$ cat config.mk
export PLATFORM = ihp-sg13g2
export DESIGN_NAME = accu_arbiter
export DESIGN_NICKNAME = d
export VERILOG_FILES = /design/src/rtl/accu_arbiter.sv
export SDC_FILE = /design/constraint.sdc
export NUM_CORES = 1
export LEC_CHECK = 0
export ABC_AREA = 1
export BUFFER_PORTS_ARGS = -buffer_cell sg13g2_buf_2
export CAP_MARGIN = 0
export CORE_ASPECT_RATIO = 0.5
export CORE_MARGIN = 22
export CORE_UTILIZATION = 25
export DETAILED_ROUTE_END_ITERATION = 8
export PLACE_DENSITY = 0.47
export SYNTH_ARGS = -nofsm -noshare
export SYNTH_HDL_FRONTEND = slang
export SYNTH_SLANG_ARGS = --single-unit
$ cat constraint.sdc
create_clock -name CLK -period 1.15 [get_ports CLK]
set_input_delay 0.115 -clock CLK [delete_from_list [all_inputs] [get_ports CLK]]
set_output_delay 0.115 -clock CLK [all_outputs]
set_load 0.005 [all_outputs]
$ cat src/rtl/accu_arbiter.sv
// accu_arbiter: round-robin arbiter sharing one accumulator write port
// between NUM_CORES PLC cores, with per-core lock for multi-write bursts.
// Ports: CLK, CPU_Reset_N (async, active low); per-core CORE_Req,
// CORE_Lock, CORE_OPCode[2i+1:2i], CORE_ArgToSet[8i+7:8i] in;
// CORE_Grant, CORE_Ack, ACCU_WE/OPCode/ArgToSet/Owner, ARB_Busy,
// LOCK_Timeout out. All outputs registered.
// Build option: define ACCU_ARB_LOCK_TIMEOUT_EN to force-release a lock
// after LOCK_TIMEOUT idle cycles; otherwise LOCK_Timeout is tied to 0.
module accu_arbiter #(
  parameter int NUM_CORES    = 4,
  parameter int OWNER_W      = 2,
  parameter int LOCK_TIMEOUT = 64
) (
  input  logic                   CLK,
  input  logic                   CPU_Reset_N,
  input  logic [NUM_CORES-1:0]   CORE_Req,
  input  logic [NUM_CORES-1:0]   CORE_Lock,
  input  logic [2*NUM_CORES-1:0] CORE_OPCode,
  input  logic [8*NUM_CORES-1:0] CORE_ArgToSet,
  output logic [NUM_CORES-1:0]   CORE_Grant,
  output logic [NUM_CORES-1:0]   CORE_Ack,
  output logic                   ACCU_WE,
  output logic [1:0]             ACCU_OPCode,
  output logic [7:0]             ACCU_ArgToSet,
  output logic [OWNER_W-1:0]     ACCU_Owner,
  output logic                   ARB_Busy,
  output logic                   LOCK_Timeout
);

  typedef enum logic [1:0] {
    S_IDLE,
    S_WRITE,
    S_LOCKED
  } state_e;

  state_e state_q, state_d;
  logic [OWNER_W-1:0]   ptr_q, ptr_d;
  logic [OWNER_W-1:0]   owner_q, owner_d;
  logic [NUM_CORES-1:0] grant_q, grant_d;
  logic [NUM_CORES-1:0] ack_q, ack_d;
  logic                 we_q, we_d;
  logic [1:0]           opc_q, opc_d;
  logic [7:0]           arg_q, arg_d;
  logic                 busy_q;

  logic [NUM_CORES-1:0] req_eff;
  logic [NUM_CORES-1:0] lock_eff;
  logic [NUM_CORES-1:0] win_oh;
  logic [OWNER_W-1:0]   win;
  logic                 win_vld;
  logic [1:0]           win_opc;
  logic [7:0]           win_arg;
  logic                 own_req;
  logic                 own_req_raw;
  logic                 own_lock;
  logic [1:0]           own_opc;
  logic [7:0]           own_arg;

`ifdef ACCU_ARB_LOCK_TIMEOUT_EN
  localparam int CNT_W =
    (LOCK_TIMEOUT > 1) ? $clog2(LOCK_TIMEOUT) : 1;
  logic [CNT_W-1:0]     cnt_q, cnt_d;
  logic [NUM_CORES-1:0] ign_q, ign_d;
  logic                 to_q, to_d;
  // a lock that timed out stays ignored until the core drops it
  assign lock_eff = CORE_Lock & ~ign_q;
`else
  logic unused_cfg;
  assign unused_cfg = (LOCK_TIMEOUT > 0);
  assign lock_eff   = CORE_Lock;
`endif

  // a core in its Ack cycle cannot win again with a stale Req
  assign req_eff = CORE_Req & ~ack_q;

  // first requester above ptr, else first requester from 0
  always_comb begin
    win_vld = 1'b0;
    win     = '0;
    win_opc = '0;
    win_arg = '0;
    for (int i = 0; i < NUM_CORES; i++) begin
      if (!win_vld && req_eff[i] && OWNER_W'(i) > ptr_q) begin
        win_vld = 1'b1;
        win     = OWNER_W'(i);
        win_opc = CORE_OPCode[2*i +: 2];
        win_arg = CORE_ArgToSet[8*i +: 8];
      end
    end
    for (int i = 0; i < NUM_CORES; i++) begin
      if (!win_vld && req_eff[i] && OWNER_W'(i) <= ptr_q) begin
        win_vld = 1'b1;
        win     = OWNER_W'(i);
        win_opc = CORE_OPCode[2*i +: 2];
        win_arg = CORE_ArgToSet[8*i +: 8];
      end
    end
    for (int i = 0; i < NUM_CORES; i++) begin
      win_oh[i] = (OWNER_W'(i) == win);
    end
  end

  always_comb begin
    own_req     = 1'b0;
    own_req_raw = 1'b0;
    own_lock    = 1'b0;
    own_opc     = '0;
    own_arg     = '0;
    for (int i = 0; i < NUM_CORES; i++) begin
      if (OWNER_W'(i) == owner_q) begin
        own_req     = req_eff[i];
        own_req_raw = CORE_Req[i];
        own_lock    = lock_eff[i];
        own_opc     = CORE_OPCode[2*i +: 2];
        own_arg     = CORE_ArgToSet[8*i +: 8];
      end
    end
  end

  always_comb begin
    state_d = state_q;
    ptr_d   = ptr_q;
    owner_d = owner_q;
    grant_d = grant_q;
    ack_d   = '0;
    we_d    = 1'b0;
    opc_d   = opc_q;
    arg_d   = arg_q;
`ifdef ACCU_ARB_LOCK_TIMEOUT_EN
    cnt_d   = cnt_q;
    ign_d   = ign_q & CORE_Lock;
    to_d    = 1'b0;
`endif
    unique case (state_q)
      S_IDLE: begin
        if (win_vld) begin
          state_d = S_WRITE;
          grant_d = win_oh;
          owner_d = win;
          we_d    = 1'b1;
          opc_d   = win_opc;
          arg_d   = win_arg;
        end
      end
      S_WRITE: begin
        ack_d = grant_q;
        ptr_d = owner_q;
        if (own_lock) begin
          state_d = S_LOCKED;
`ifdef ACCU_ARB_LOCK_TIMEOUT_EN
          cnt_d   = '0;
`endif
        end else begin
          state_d = S_IDLE;
          grant_d = '0;
          owner_d = '0;
        end
      end
      S_LOCKED: begin
        if (own_req) begin
          state_d = S_WRITE;
          we_d    = 1'b1;
          opc_d   = own_opc;
          arg_d   = own_arg;
`ifdef ACCU_ARB_LOCK_TIMEOUT_EN
          cnt_d   = '0;
`endif
        end else if (!own_lock && !own_req_raw) begin
          state_d = S_IDLE;
          grant_d = '0;
          owner_d = '0;
`ifdef ACCU_ARB_LOCK_TIMEOUT_EN
        end else if (cnt_q == CNT_W'(LOCK_TIMEOUT-1)) begin
          state_d = S_IDLE;
          grant_d = '0;
          owner_d = '0;
          to_d    = 1'b1;
          ign_d   = ign_d | grant_q;
        end else begin
          cnt_d = cnt_q + 1'b1;
`endif
        end
      end
      default: state_d = S_IDLE;
    endcase
  end

  always_ff @(posedge CLK or negedge CPU_Reset_N) begin
    if (!CPU_Reset_N) begin
      state_q <= S_IDLE;
      ptr_q   <= OWNER_W'(NUM_CORES-1);
      owner_q <= '0;
      grant_q <= '0;
      ack_q   <= '0;
      we_q    <= 1'b0;
      opc_q   <= '0;
      arg_q   <= '0;
      busy_q  <= 1'b0;
    end else begin
      state_q <= state_d;
      ptr_q   <= ptr_d;
      owner_q <= owner_d;
      grant_q <= grant_d;
      ack_q   <= ack_d;
      we_q    <= we_d;
      opc_q   <= opc_d;
      arg_q   <= arg_d;
      busy_q  <= (state_d != S_IDLE);
    end
  end

`ifdef ACCU_ARB_LOCK_TIMEOUT_EN
  always_ff @(posedge CLK or negedge CPU_Reset_N) begin
    if (!CPU_Reset_N) begin
      cnt_q <= '0;
      ign_q <= '0;
      to_q  <= 1'b0;
    end else begin
      cnt_q <= cnt_d;
      ign_q <= ign_d;
      to_q  <= to_d;
    end
  end
  assign LOCK_Timeout = to_q;
`else
  assign LOCK_Timeout = 1'b0;
`endif

  assign CORE_Grant    = grant_q;
  assign CORE_Ack      = ack_q;
  assign ACCU_WE       = we_q;
  assign ACCU_OPCode   = opc_q;
  assign ACCU_ArgToSet = arg_q;
  assign ACCU_Owner    = owner_q;
  assign ARB_Busy      = busy_q;

endmodule

* Word level (Yosys, flattened, before mapping)
Cells that the tools add are included.
** Storage, ports and cells
- Bits in registers :: 26
- Bits of input ports :: 50
- Output and inout port bits :: 23
- Word-level logic and storage cells :: 132
** Operators by class
- Order comparisons :: 6
- Equality and inequality tests :: 13
- Muxes and demuxes :: 73
- Bitwise operators :: 2
- Reduce and logical (&&, ||, !) cells :: 29
** Operators by type and width (count)
- 8-bit two-way mux :: 13
- 2-bit two-way mux :: 27
- 1-bit two-way mux :: 22
- 4-bit two-way mux :: 5
- 8-bit one-hot mux with 2 select lines :: 1
- 1-bit logical AND :: 13
- 2-bit one-hot mux with 3 select lines :: 2
- 4-bit one-hot mux with 3 select lines :: 1
- 2-bit != test (second input constant) :: 5
- 2-bit == test (first input constant) :: 4
- 1-bit logical NOT :: 8
- 2-bit logical NOT :: 3
- 5-bit AND reduction :: 1
- 4-bit AND :: 1
- 1-bit by 2-bit == test with 1-bit output (first input constant) :: 2
- 2-bit > comparator (first input constant) :: 2
- 2-bit <= comparator (first input constant) :: 2
- 4-bit inverter :: 1
- 2-bit one-hot mux with 2 select lines :: 1
- 2-bit nonzero test :: 2
- 3-bit AND reduction :: 1
- 3-bit nonzero test :: 1
- 2-bit by 1-bit == test with 1-bit output (second input constant) :: 1
- 2-bit == test (second input constant) :: 1
- 3 further kinds :: 3

* Depth between registers and ports, before layout
Gate-level depths: netlist of run 1.
- Depth after elaboration :: 30
- Depth in mapped cells :: 13

* Worst setup path before layout of run 1
Ideal clock, no wire load.
- Kind :: register -> register
- Start point :: register ptr_q[1]
- End point :: register arg_q[2] (netlist: ACCU_ArgToSet[2])
- Library setup time :: 0.116 ns
- Data arrival time :: 0.928 ns
- Required time :: 1.034 ns
- Path slack :: 0.106 ns
- Cell stages (with the launch flop) :: 13
- Path buffers :: 1
- Cell sequence :: dfrbpq_1 > nand2_2 > inv_1 > nand2_2 > nand2_2 > nor3_2 > nand4_1 > nand2_2 > inv_2 > nor2b_2 > buf_8 > nand2_2 > nand2_1
** On the way
- Word-level cells in the longest chain between the ends :: 28
** Ends and longest elaborated chain
- from (decl) :: RTL line 37 : logic [OWNER_W-1:0] ptr_q, ptr_d;
- from (signal assigned) :: RTL line 191 : ptr_q <= OWNER_W'(NUM_CORES-1);
- from (signal assigned) :: RTL line 201 : ptr_q <= ptr_d;
- 1-bit by 2-bit > comparator with 1-bit output :: RTL line 83 : if (!win_vld && req_eff[i] && OWNER_W'(i) > ptr_q) begin
- 1-bit logical AND :: RTL line 83
- 1-bit two-way mux :: RTL line 83
- 1-bit logical NOT :: RTL line 83
- 1-bit logical AND (2 in series) :: RTL line 83
- 1-bit two-way mux :: RTL line 83
- 1-bit logical NOT :: RTL line 83
- 1-bit logical AND (2 in series) :: RTL line 83
- [... 8 more ...]
- 1-bit logical NOT :: RTL line 91 : if (!win_vld && req_eff[i] && OWNER_W'(i) <= ptr_q) begin
- 1-bit logical AND (2 in series) :: RTL line 91
- 1-bit two-way mux :: RTL line 91
- 1-bit logical NOT :: RTL line 91
- 1-bit logical AND (2 in series) :: RTL line 91
- 8-bit two-way mux / 1-bit two-way mux (equally long branches) :: RTL line 91
- 8-bit two-way mux / 2-bit != test (equally long branches)
- 8-bit one-hot mux with 2 select lines / 3-bit AND reduction (equally long branches)
- to (signal assigned) :: RTL line 207 : arg_q <= arg_d;
- to (decl) :: RTL line 43 : logic [7:0] arg_q, arg_d;
Parallel ways exist; a longest one is shown, timed or not. The select of a mux whose other input is x is not followed.
A chain may end at the register's enable or synchronous reset.

* Final worst setup path of run 1
- Start point :: register ptr_q[1]
- End point :: register arg_q[1] (netlist: ACCU_ArgToSet[1])
The elaborated chain is that of the path after synthesis.

==> results by group, run 1 <==
Run status
  • Outcome: complete, but fails checks
  • Failing checks: negative setup slack

Layout
  • Fin nets: 510
  • N_diodes: 0
  • Area delta synth->final: 42.45%
  • Fraction of final layout cells sized beyond drive strength 1: 33.62%
  • Final Instance Count excl. Fillers: around 460

Clock tree
  • H-tree levels: 2
  • Clk buf depth: 2
  • CTS clk-pin slew, worst paths: 30 ps
  • CTS Root Cell: buf_8
  • Clk Latency, worst-skew pair: 140 ps
  • TritonCTS clock tree: done
  • Inserted Clock Buffers: 5
  • CTS hold repair buffers: 0
  • Clk sink count: 25

Placement
  • Number of port buffers: 71
  • GP Congestion: between 0.5 and 0.6
  • Post-DP HPWL: 8.911 mm
  • Placed insts: 442

Floorplanning
  • Die H: about 130 um
  • TAP cells: 0
  • Die width: 213.8 um
  • Initial Util: 25.57%
  • Area of the die: approximately 28000 sq um
  • Io pins: 73
  • # rows: 22
  • Core area: 14090 sq um

Synthesis
  • Library cells used by synthesis: 23
  • Syn Nets: 363
  • Synthesized cell area: 3603 sq um
  • Post-Synthesis Cells: 313
  • Register area share after synthesis: 33.99%
  • YS warnings: 1
  • Yosys reg bits: 25
  • Avg Cell Area, Syn: 11.51 sq um

Worst setup path
  • Worst r2r src: ptr_q[1]
  • Buffers and inverters on the worst path: 4
  • Max incr delay on CP: 210 ps
  • CP Max Fanout: 6
  • Required @ worst endpoint: 1180 ps
  • Setup crit end kind: register
  • Crit path kind: reg -> reg
  • Setup slack, reg-to-reg: -50 ps
  • Critical Path AT: ~1200 ps
  • R2R Path End: ACCU_ArgToSet[1]
  • Worst path slowest cell: dfrbpq_2
  • Critical path's top delay family: simple AND/OR/NAND/NOR gates
  • CP Launch Type: register
  • Crit-path cells: nand2_2, inv_2, nand2_2, nand2_2, nor3_2, nand4_1, buf_4, nand2_2, inv_2, nor2b_2, buf_2, nand2_1, nand2_1
  • Worst Reg-to-Reg Cells: 13
  • Most frequent CP cell: nand2_2

STA
  • Slew Viols, Final: 0
  • Max-fanout violation count: 0
  • Fmax: 834.9 MHz
  • Slew at the pin with the worst max-slew slack: 217.7 ps
  • Final period util: 104.2%
  • Clock Skew: 1.756 ps
  • Final WS setup: -47.79 ps
  • Setup TNS: -430.8 ps
  • RSZ-0062 raised after global routing: yes
  • Rel. slew slack: 91.32%
  • Final Hold Vio Count: 0
  • Post-route minimum period: around 1200 ps
  • Final setup fails: 14

GRT
  • Gr busiest metal: Metal2
  • Metal3 usage: 8.092%
  • GR Util All Layers: roughly 5.3%
  • GR Layer Usage Metal4: 0%
  • Antenna violations before repair: 0
  • Global-route wire length before repair: 16.47 mm
  • Largest net degree at the start of global routing: 9
  • Metal2 Use GR: 13.72%
  • Vias in the first global route: 2505
  • Congestion Overflow GR: 0

Power
  • Leakage: around 580 nW
  • Cell Pwr Density: between 900 and 1000 nW/um^2
  • Worst vdd ir: roughly 18 mV

Detailed routing
  • TritonRoute pass-1 iters: 4
  • DRT antenna net count: 0
  • Avg WL per Cell: between 20 and 25 um
  • DRT iter0 DRCs: 103
  • Drt via density: just over 5
  • Post-detailed-route DRC marker count: 0
  • Via count: 2363
  • Detailed Route WL: between 10 and 15 mm

Min path
  • HP Class: in -> async

Flow run
  • Maxcap violations: 0
[Yosys cell counts, drive strengths merged]
master    n  share of area [%]
nor2b    28                7.2
inv      23                3.7
tielo     1               0.20
dfrbpq   25                 34
buf      14                3.5
nand2   114                 24
a21oi    22                5.5
a22oi     3               0.90
a21o      1               0.35
nor2     40                8.5
nand3    22                5.5
a221oi    7                2.8
nand2b    4                1.0
o21ai     3               0.76
nand4     3               0.91
nor3      3               0.96
[flip-flops by register name (all words and copies together), names as in the netlist]
register / cells
CORE_Ack: 4
ACCU_OPCode: 2
ARB_Busy: 1
state_q: 1
ptr_q: 2
CORE_Grant: 4
ACCU_Owner: 2
ACCU_WE: 1
ACCU_ArgToSet: 8
[worst max-delay path by stage]
stage / startpoint / endpoint / cells after the start
global route: CORE_Ack[3] / ACCU_ArgToSet[7] / 12
global placement: CORE_Req[0] / ACCU_ArgToSet[6] / 12
floorplan: ptr_q[1] / ACCU_ArgToSet[2] / 12
finish: ptr_q[1] / ACCU_ArgToSet[1] / 13
CTS: ptr_q[1] / ACCU_ArgToSet[0] / 13
detailed placement: CORE_Req[0] / ACCU_OPCode[0] / 12
[where the power goes]
| part | internal, mW | total, mW | switching (mW) |
|---|---|---|---|
| Sequential | 1.70 | 1.88 | 0.180 |
| Clock | 0.329 | 0.547 | 0.218 |
| Combinational | 1.20 | 2.58 | 1.37 |
[final cells by class]
type / count / area [sq um]
inverter: 23 / 141.5
sequential: 25 / 1237
clock buffer: 5 / 117.9
tie: 1 / 7.258
fill: 986 / 8958
clock inverter: 3 / 16.33
multi-input combinational: 250 / 2219
timing repair buffer: 154 / 1393
[kinds of logic (layout without fill, tap and decap cells)]
kind of cell    count (synthesis)  after routing  share of synthesized area (%)
buf+inv                        37            185                          7.251
simple gates                  214            214                          48.19
flops                          25             25                          33.99
compound gates                 36             36                          10.37
other cells                     1              1                         0.2014
[repair_timing]
item | 4_1_cts | 5_1_grt
setup buffers | 5 | 8
pin swaps | 17 | 12
resized for setup | 23 | 22
gates cloned | 0 | 0
endpoints found under the setup margin | 18 | 18
[through the flow]
stage / setup slack [ps] / hold WS (ps) / area [sq um] / power, mW / utilization (%)
floorplan: 105.8 / 212.0 / 3603 / 3.158 / -
global placement: -80.13 / 283.7 / 4748 / 4.246 / 33.70
detailed placement: -91.38 / 286.0 / 4748 / 4.230 / 33.70
CTS: -25.92 / 199.2 / 5004 / 4.908 / 35.51
global route: -165.7 / 202.7 / 5133 / 5.411 / 36.43
finish: -47.79 / 199.0 / 5133 / 5.002 / 36.43
[placed cells by master (no fill, tap or decap)]
cell type | netlist | final
a21o_1 | 1 | 1
a21oi_1 | 22 | 21
a21oi_2 | 0 | 1
a221oi_1 | 7 | 7
a22oi_1 | 3 | 3
buf_1 | 8 | 63
buf_2 | 5 | 79
buf_4 | 0 | 7
buf_8 | 1 | 10
dfrbpq_1 | 25 | 18
dfrbpq_2 | 0 | 7
inv_1 | 18 | 19
inv_2 | 5 | 6
inv_4 | 0 | 1
nand2_1 | 102 | 90
nand2_2 | 12 | 24
nand2b_1 | 4 | 3
nand2b_2 | 0 | 1
nand3_1 | 22 | 22
nand4_1 | 3 | 3
nor2_1 | 36 | 30
nor2_2 | 4 | 10
nor2b_1 | 27 | 22
nor2b_2 | 1 | 6
nor3_2 | 1 | 3
o21ai_1 | 3 | 3
tielo | 1 | 1
[metal layers]
| layer | vias up | routed length (um) |
|---|---|---|
| Metal1 | 1311 | - |
| Metal2 | 1018 | 5988 |
| Metal3 | 34 | 4357 |
| Metal4 | 0 | 199 |
| Metal5 | - | 0 |
Power figures use the tool's default switching activity.
==> inputs of run 2 (changes only) <==
- TNS_END_PERCENT: default -> 1
==> run 2 against run 1 <==
  * The run still ends with negative setup slack unresolved
  * Final area increased by 1.2%
  * Register-to-register slack improved by 40 ps
  * Worst hold slack got worse by 1.9 ps
  * Sequential power about the same
  * Cell count decreased by 0.22%
  * Fmax increased by 3.2%
  * Clock power about the same
  * Routed wire length decreased by 0.84%
  * Non-clock buffer count decreased by 1
  * Sequential share of layout area decreased by 0.33 points
  * Largest cell class unchanged
  * Highest routed layer unchanged
==> results by group, run 2 (synthesized netlist as in run 1, its figures left out) <==
Run status
  • Outcome: complete, but fails checks
  • Failing checks: negative setup slack

Worst setup path
  • CP Max Fanout: 5
  • Crit path from: ptr_q[1]
  • Crit path kind: reg -> reg
  • Required @ worst endpoint: 1180 ps
  • CP endpoint: ACCU_ArgToSet[0]
  • Worst Reg-to-Reg Cells: 12
  • Setup slack, reg-to-reg: -10 ps
  • Critical Path AT: ~1200 ps
  • CP Launch Type: register
  • R2R Path End: ACCU_ArgToSet[0]
  • Setup crit end kind: register
  • Worst r2r src: ptr_q[1]

GRT
  • Antenna violations before repair: 0
  • Congestion Overflow GR: 0
  • GR Util All Layers: 5.222%
  • Vias in the first global route: around 2.5k
  • Global-route wire length before repair: 16.37 mm
  • Largest net degree at the start of global routing: 9

Layout
  • Area delta synth->final: 44.21%
  • Fin nets: 509
  • Sequential Area: 1236 sq um
  • Filler cells: 988
  • Most common cell after layout, fill and taps aside: nand2_1
  • Max reg flops: 8
  • Commonest cells after routing, fill and taps aside: 89 x nand2_1, 81 x buf_2, 61 x buf_1, 25 x nor2_1, 25 x nand2_2
  • N_diodes: 0
  • Fraction of final layout cells sized beyond drive strength 1: 37.17%
  • Area of the multi-input gates: between 2000 and 2500 sq um

Floorplanning
  • Die width: 213.8 um
  • Initial Util: 25.57%
  • Area of the die: 27560 sq um
  • Die H: 128.9 um
  • # rows: 22
  • Io pins: 73
  • Core area: 14090 sq um
  • TAP cells: 0

STA
  • Final Hold Vio Count: 0
  • Final WS setup: -10.67 ps
  • Final setup fails: 2
  • Clock Skew: 1.311 ps
  • Slew at the pin with the worst max-slew slack: ~220 ps
  • RSZ-0062 raised after global routing: yes
  • Post-route minimum period: 1161 ps
  • Final period util: 100.9%
  • Slew Viols, Final: 0
  • Fmax: 861.6 MHz
  • Max-fanout violation count: 0
  • Rel. slew slack: between 90% and 100%
  • Hold Worst Slack: 197.1 ps

Power
  • Tot Pwr: between 5 and 6 mW
  • Worst vdd ir: 14.15 mV
  • Leakage: 572.7 nW
  • Cell Pwr Density: 968.8 nW/um^2

Clock tree
  • Clk Latency, worst-skew pair: 140 ps
  • TritonCTS clock tree: done
  • CTS clk-pin slew, worst paths: approximately 30 ps
  • Inserted Clock Buffers: 5
  • H-tree levels: 2
  • Clk sink count: 25
  • CTS Root Cell: buf_8
  • Clk buf depth: 2

Placement
  • GP Congestion: 0.5143
  • Pre-CTS WS: -91.38 ps
  • Post-DP HPWL: 8.911 mm
  • Number of port buffers: 71

Detailed routing
  • Avg WL per Cell: between 20 and 25 um
  • TritonRoute pass-1 iters: 4
  • Post-detailed-route DRC marker count: 0
  • Via count: 2328
  • Detailed Route WL: 10.46 mm
  • Drt via density: 5.061
  • DRT antenna net count: 0
  • DRT iter0 DRCs: 96

Min path
  • HP Class: in -> async

Flow run
  • Maxcap violations: 0
## run 2: cell types whose count changed in the layout (fill, tap and decap cells not counted), sizes merged
cell | previous run | this run
buf | 159 | 158
## run 2: report_power, final
part	total, mW	switching, mW	internal (mW)
sequential	1.87	0.177	1.70
clock	0.547	0.218	0.329
combinational	2.61	1.38	1.23
## run 2: metrics by stage
step / TNS [ps] / area (sq um) / utilization (%) / std cells
after floorplan: 0 / 3603 / - / 313
after global placement: -998.1 / 4748 / 33.70 / 442
after detailed placement: -1016 / 4748 / 33.70 / 442
after CTS: -196.7 / 4926 / 34.96 / 450
after global routing: -1556 / 5196 / 36.88 / 460
final: -16.18 / 5196 / 36.88 / 460
## run 2: worst min path at each step
stage | start | end | slack (ps) | depth (start not counted)
final | CPU_Reset_N | CORE_Grant[3] | 200 | 1
after global routing | CPU_Reset_N | CORE_Grant[1] | 200 | 1
after CTS | CPU_Reset_N | CORE_Grant[3] | 200 | 1
after detailed placement | CORE_Grant[0] | CORE_Ack[0] | 290 | 1
after global placement | ACCU_ArgToSet[6] | ACCU_ArgToSet[6] | 280 | 2
after floorplan | CPU_Reset_N | ACCU_ArgToSet[0] | 210 | 0
## run 2: what timing repair did
item,CTS,global route
gates resized for setup,16,45
setup buffers,0,10
endpoints found under the setup margin,18,18
pin swaps,8,17
gates cloned,0,0
hold buffers,0,0
## run 2: final cells by class
class / count / area share, %
clock buffer: 5 / 2.270
clock inverter: 3 / 0.3142
inverter: 23 / 2.758
multi-input combinational: 250 / 43.61
sequential: 25 / 23.78
tie: 1 / 0.1397
timing repair buffer: 153 / 27.13
## run 2: layer usage
layer	up-vias	GRT usage (%)	wire (um)
Metal5	-	0	0
Metal4	0	0.05074	129
Metal3	26	8.029	4318
Metal2	995	13.57	6008
Metal1	1307	-	-
## run 2: worst max-delay path, cell delays in order, from the launching register on
cell      delay [ps]
dfrbpq_2         200
buf_2             90
nand2_2           40
nand2_2           50
nor3_2            80
nand4_1          110
buf_4            100
nand2_2           60
inv_2             40
nor2b_2           80
buf_2            110
nand2_1           50
nand2_1           40
==> inputs of run 3 (changes only) <==
- CORE_ASPECT_RATIO: 0.5 -> 1.2
- CTS_CLUSTER_DIAMETER: default -> 50
==> run 3 against run 2 <==
  * The flow still finishes with violations (negative setup slack)
  * Clock power fell by 32%
  * Critical endpoint is now ACCU_ArgToSet[2]
  * Fmax fell by 1.9%
  * Sequential share of layout area rose by 1.4 points
  * Clock-buffer cell count did not move
  * Critical path depth fell by 1
  * Die area fell by 2.2%
  * Combinational power fell by 5%
  * Cell count fell by 2.6%
  * Critical path type unchanged
  * Register-to-register slack got worse by 20 ps
  * Worst setup slack got worse by 23 ps
==> results by group, run 3 (synthesized netlist as in run 1, its figures left out) <==
Detailed routing
  • Post-detailed-route DRC marker count: 0
  • DRT antenna net count: 0
  • TritonRoute pass-1 iters: 4
  • Avg WL per Cell: 25.03 um
  • Drt via density: 5.163
  • DRT iter0 DRCs: approximately 120
  • Via count: 2313
  • Detailed Route WL: 11.21 mm

Clock tree
  • Clk Latency, worst-skew pair: 200 ps
  • Clk buf depth: 2
  • Clk sink count: 25
  • TritonCTS clock tree: done
  • H-tree levels: 2
  • CTS Root Cell: buf_4
  • CTS hold repair buffers: 0
  • CTS clk-pin slew, worst paths: 60 ps
  • Inserted Clock Buffers: 5

Worst setup path
  • Setup crit end kind: register
  • Setup slack, reg-to-reg: -30 ps
  • Worst r2r src: ACCU_Owner[1]
  • Critical Path AT: roughly 1300 ps
  • CP Launch Type: register
  • Crit path from: ACCU_Owner[1]
  • Worst path slowest cell: dfrbpq_1
  • Required @ worst endpoint: 1230 ps
  • Crit path kind: reg -> reg
  • CP Max Fanout: 8
  • Crit-path cells: nand2b_1, buf_1, inv_1, buf_4, buf_1, nand2_1, nand3_1, a21oi_1, a21oi_1, nand2_1, nand2_1
  • Most frequent CP cell: nand2_1
  • Max incr delay on CP: approximately 210 ps

STA
  • Max-fanout violation count: 0
  • Final WS setup: -33.74 ps
  • Slew at the pin with the worst max-slew slack: 220.2 ps
  • Final period util: 102.9%
  • Slew Viols, Final: 0
  • RSZ-0062 raised after global routing: yes
  • Final Hold Vio Count: 0
  • Final setup fails: 16
  • Fmax: 844.8 MHz
  • Post-route minimum period: about 1200 ps
  • Rel. slew slack: between 90% and 100%
  • Clock Skew: ~8.6 ps

Floorplanning
  • Core area: 14070 sq um
  • # rows: 34
  • Area of the die: approximately 27000 sq um
  • Die width: 153.6 um
  • Initial Util: 25.62%
  • Die H: 175.5 um
  • Io pins: 73
  • TAP cells: 0

Placement
  • Number of port buffers: 71
  • GP Congestion: approximately 0.56
  • Pre-CTS WS: -106.7 ps
  • Post-DP HPWL: approximately 9.8 mm

Layout
  • Area delta synth->final: 35.55%
  • Commonest cells after routing, fill and taps aside: 93 x nand2_1, 82 x buf_2, 50 x buf_1, 28 x nor2_1, 26 x nor2b_1
  • Max reg flops: 8
  • N_diodes: 0
  • Fin nets: 497
  • Fin util: 34.73%
  • Fraction of final layout cells sized beyond drive strength 1: 31.47%
  • Most common cell after layout, fill and taps aside: nand2_1

GRT
  • Congestion Overflow GR: 0
  • Global-route wire length before repair: 16.76 mm
  • Vias in the first global route: 2415
  • Largest net degree at the start of global routing: 9
  • GR Util All Layers: 5.594%
  • Antenna violations before repair: 0

Min path
  • HP Class: in -> async

Power
  • Cell Pwr Density: 963.8 nW/um^2
  • Worst vdd ir: ~22 mV
  • Leakage: 585.1 nW

Run status
  • Failing checks: negative setup slack
  • Outcome: complete, but fails checks

Flow run
  • Maxcap violations: 0
==> run 3: cell count changes in the layout (fill, tap and decap cells not counted), moves of 3 or more <==
cell      previous run  this run
dfrbpq_2             6         3
dfrbpq_1            19        22
nor2_2              15        12
inv_1               16        20
buf_8               13         1
nor2_1              25        28
inv_2               10         6
nand2_1             89        93
nor2b_2             13         2
nor2b_1             15        26
buf_1               61        50
nand2_2             25        21
buf_4                3        13
==> run 3: timing repair <==
item	CTS	global route
setup buffers	0	2
setup endpoints to repair	17	17
pin swaps	5	5
resized for setup	18	9
cloned	0	0
==> run 3: final cells by class <==
type                    count  area [sq um]
clock buffers               5         72.58
clock inverters             3         16.33
fillers                   998          9181
inverters                  23         136.1
multi-input cells         250          2175
flip-flops and latches     25          1230
tie cells                   1         7.258
repair buffers            141          1246
==> run 3: critical path: cells and delay by family (launching register included) <==
family	cells	cell delay, ps
buf+inv	4	350
flops	1	210
simple gates	5	370
compound gates	2	120
==> run 3: report_power, final <==
part / switching [mW] / internal [mW]
combinational: 1.37 / 1.12
sequential: 0.161 / 1.68
clock: 0.204 / 0.169
==> run 3: layer usage <==
layer   global-route usage [%]  wire, um  vias up
Metal1                       -         -     1285
Metal2                   15.05      6464      982
Metal3                   8.168      4511       46
Metal4                       0       237        0
Metal5                       0         0        -
==> run 3: path summary, 6_finish.rpt <==
check / cells after the start / end
setup / recovery: 11 / ACCU_ArgToSet[2]
hold / removal: 1 / CORE_Grant[1]
setup reg to reg: 11 / ACCU_ArgToSet[2]
hold reg to reg: 2 / ACCU_ArgToSet[5]
max in group asynchronous: 2 / ACCU_OPCode[0]
min in group CLK: 5 / ACCU_ArgToSet[5]
==> run 3: metrics by stage <==
| step | instances | area, sq um | hold WS (ps) | TNS, ps | total power [mW] |
|---|---|---|---|---|---|
| 2_1_floorplan | 313 | 3603 | 212.0 | 0 | 3.158 |
| 6_report | 448 | 4884 | 138.9 | -248.9 | 4.707 |
| 5_1_grt | 448 | 4884 | 137.0 | -2300 | 5.102 |
| 4_1_cts | 446 | 4839 | 137.7 | -673.6 | 4.728 |
| 3_5_place_dp | 438 | 4696 | 280.8 | -1022 | 4.268 |
| 3_3_place_gp | 438 | 4696 | 281.8 | -1405 | 4.277 |
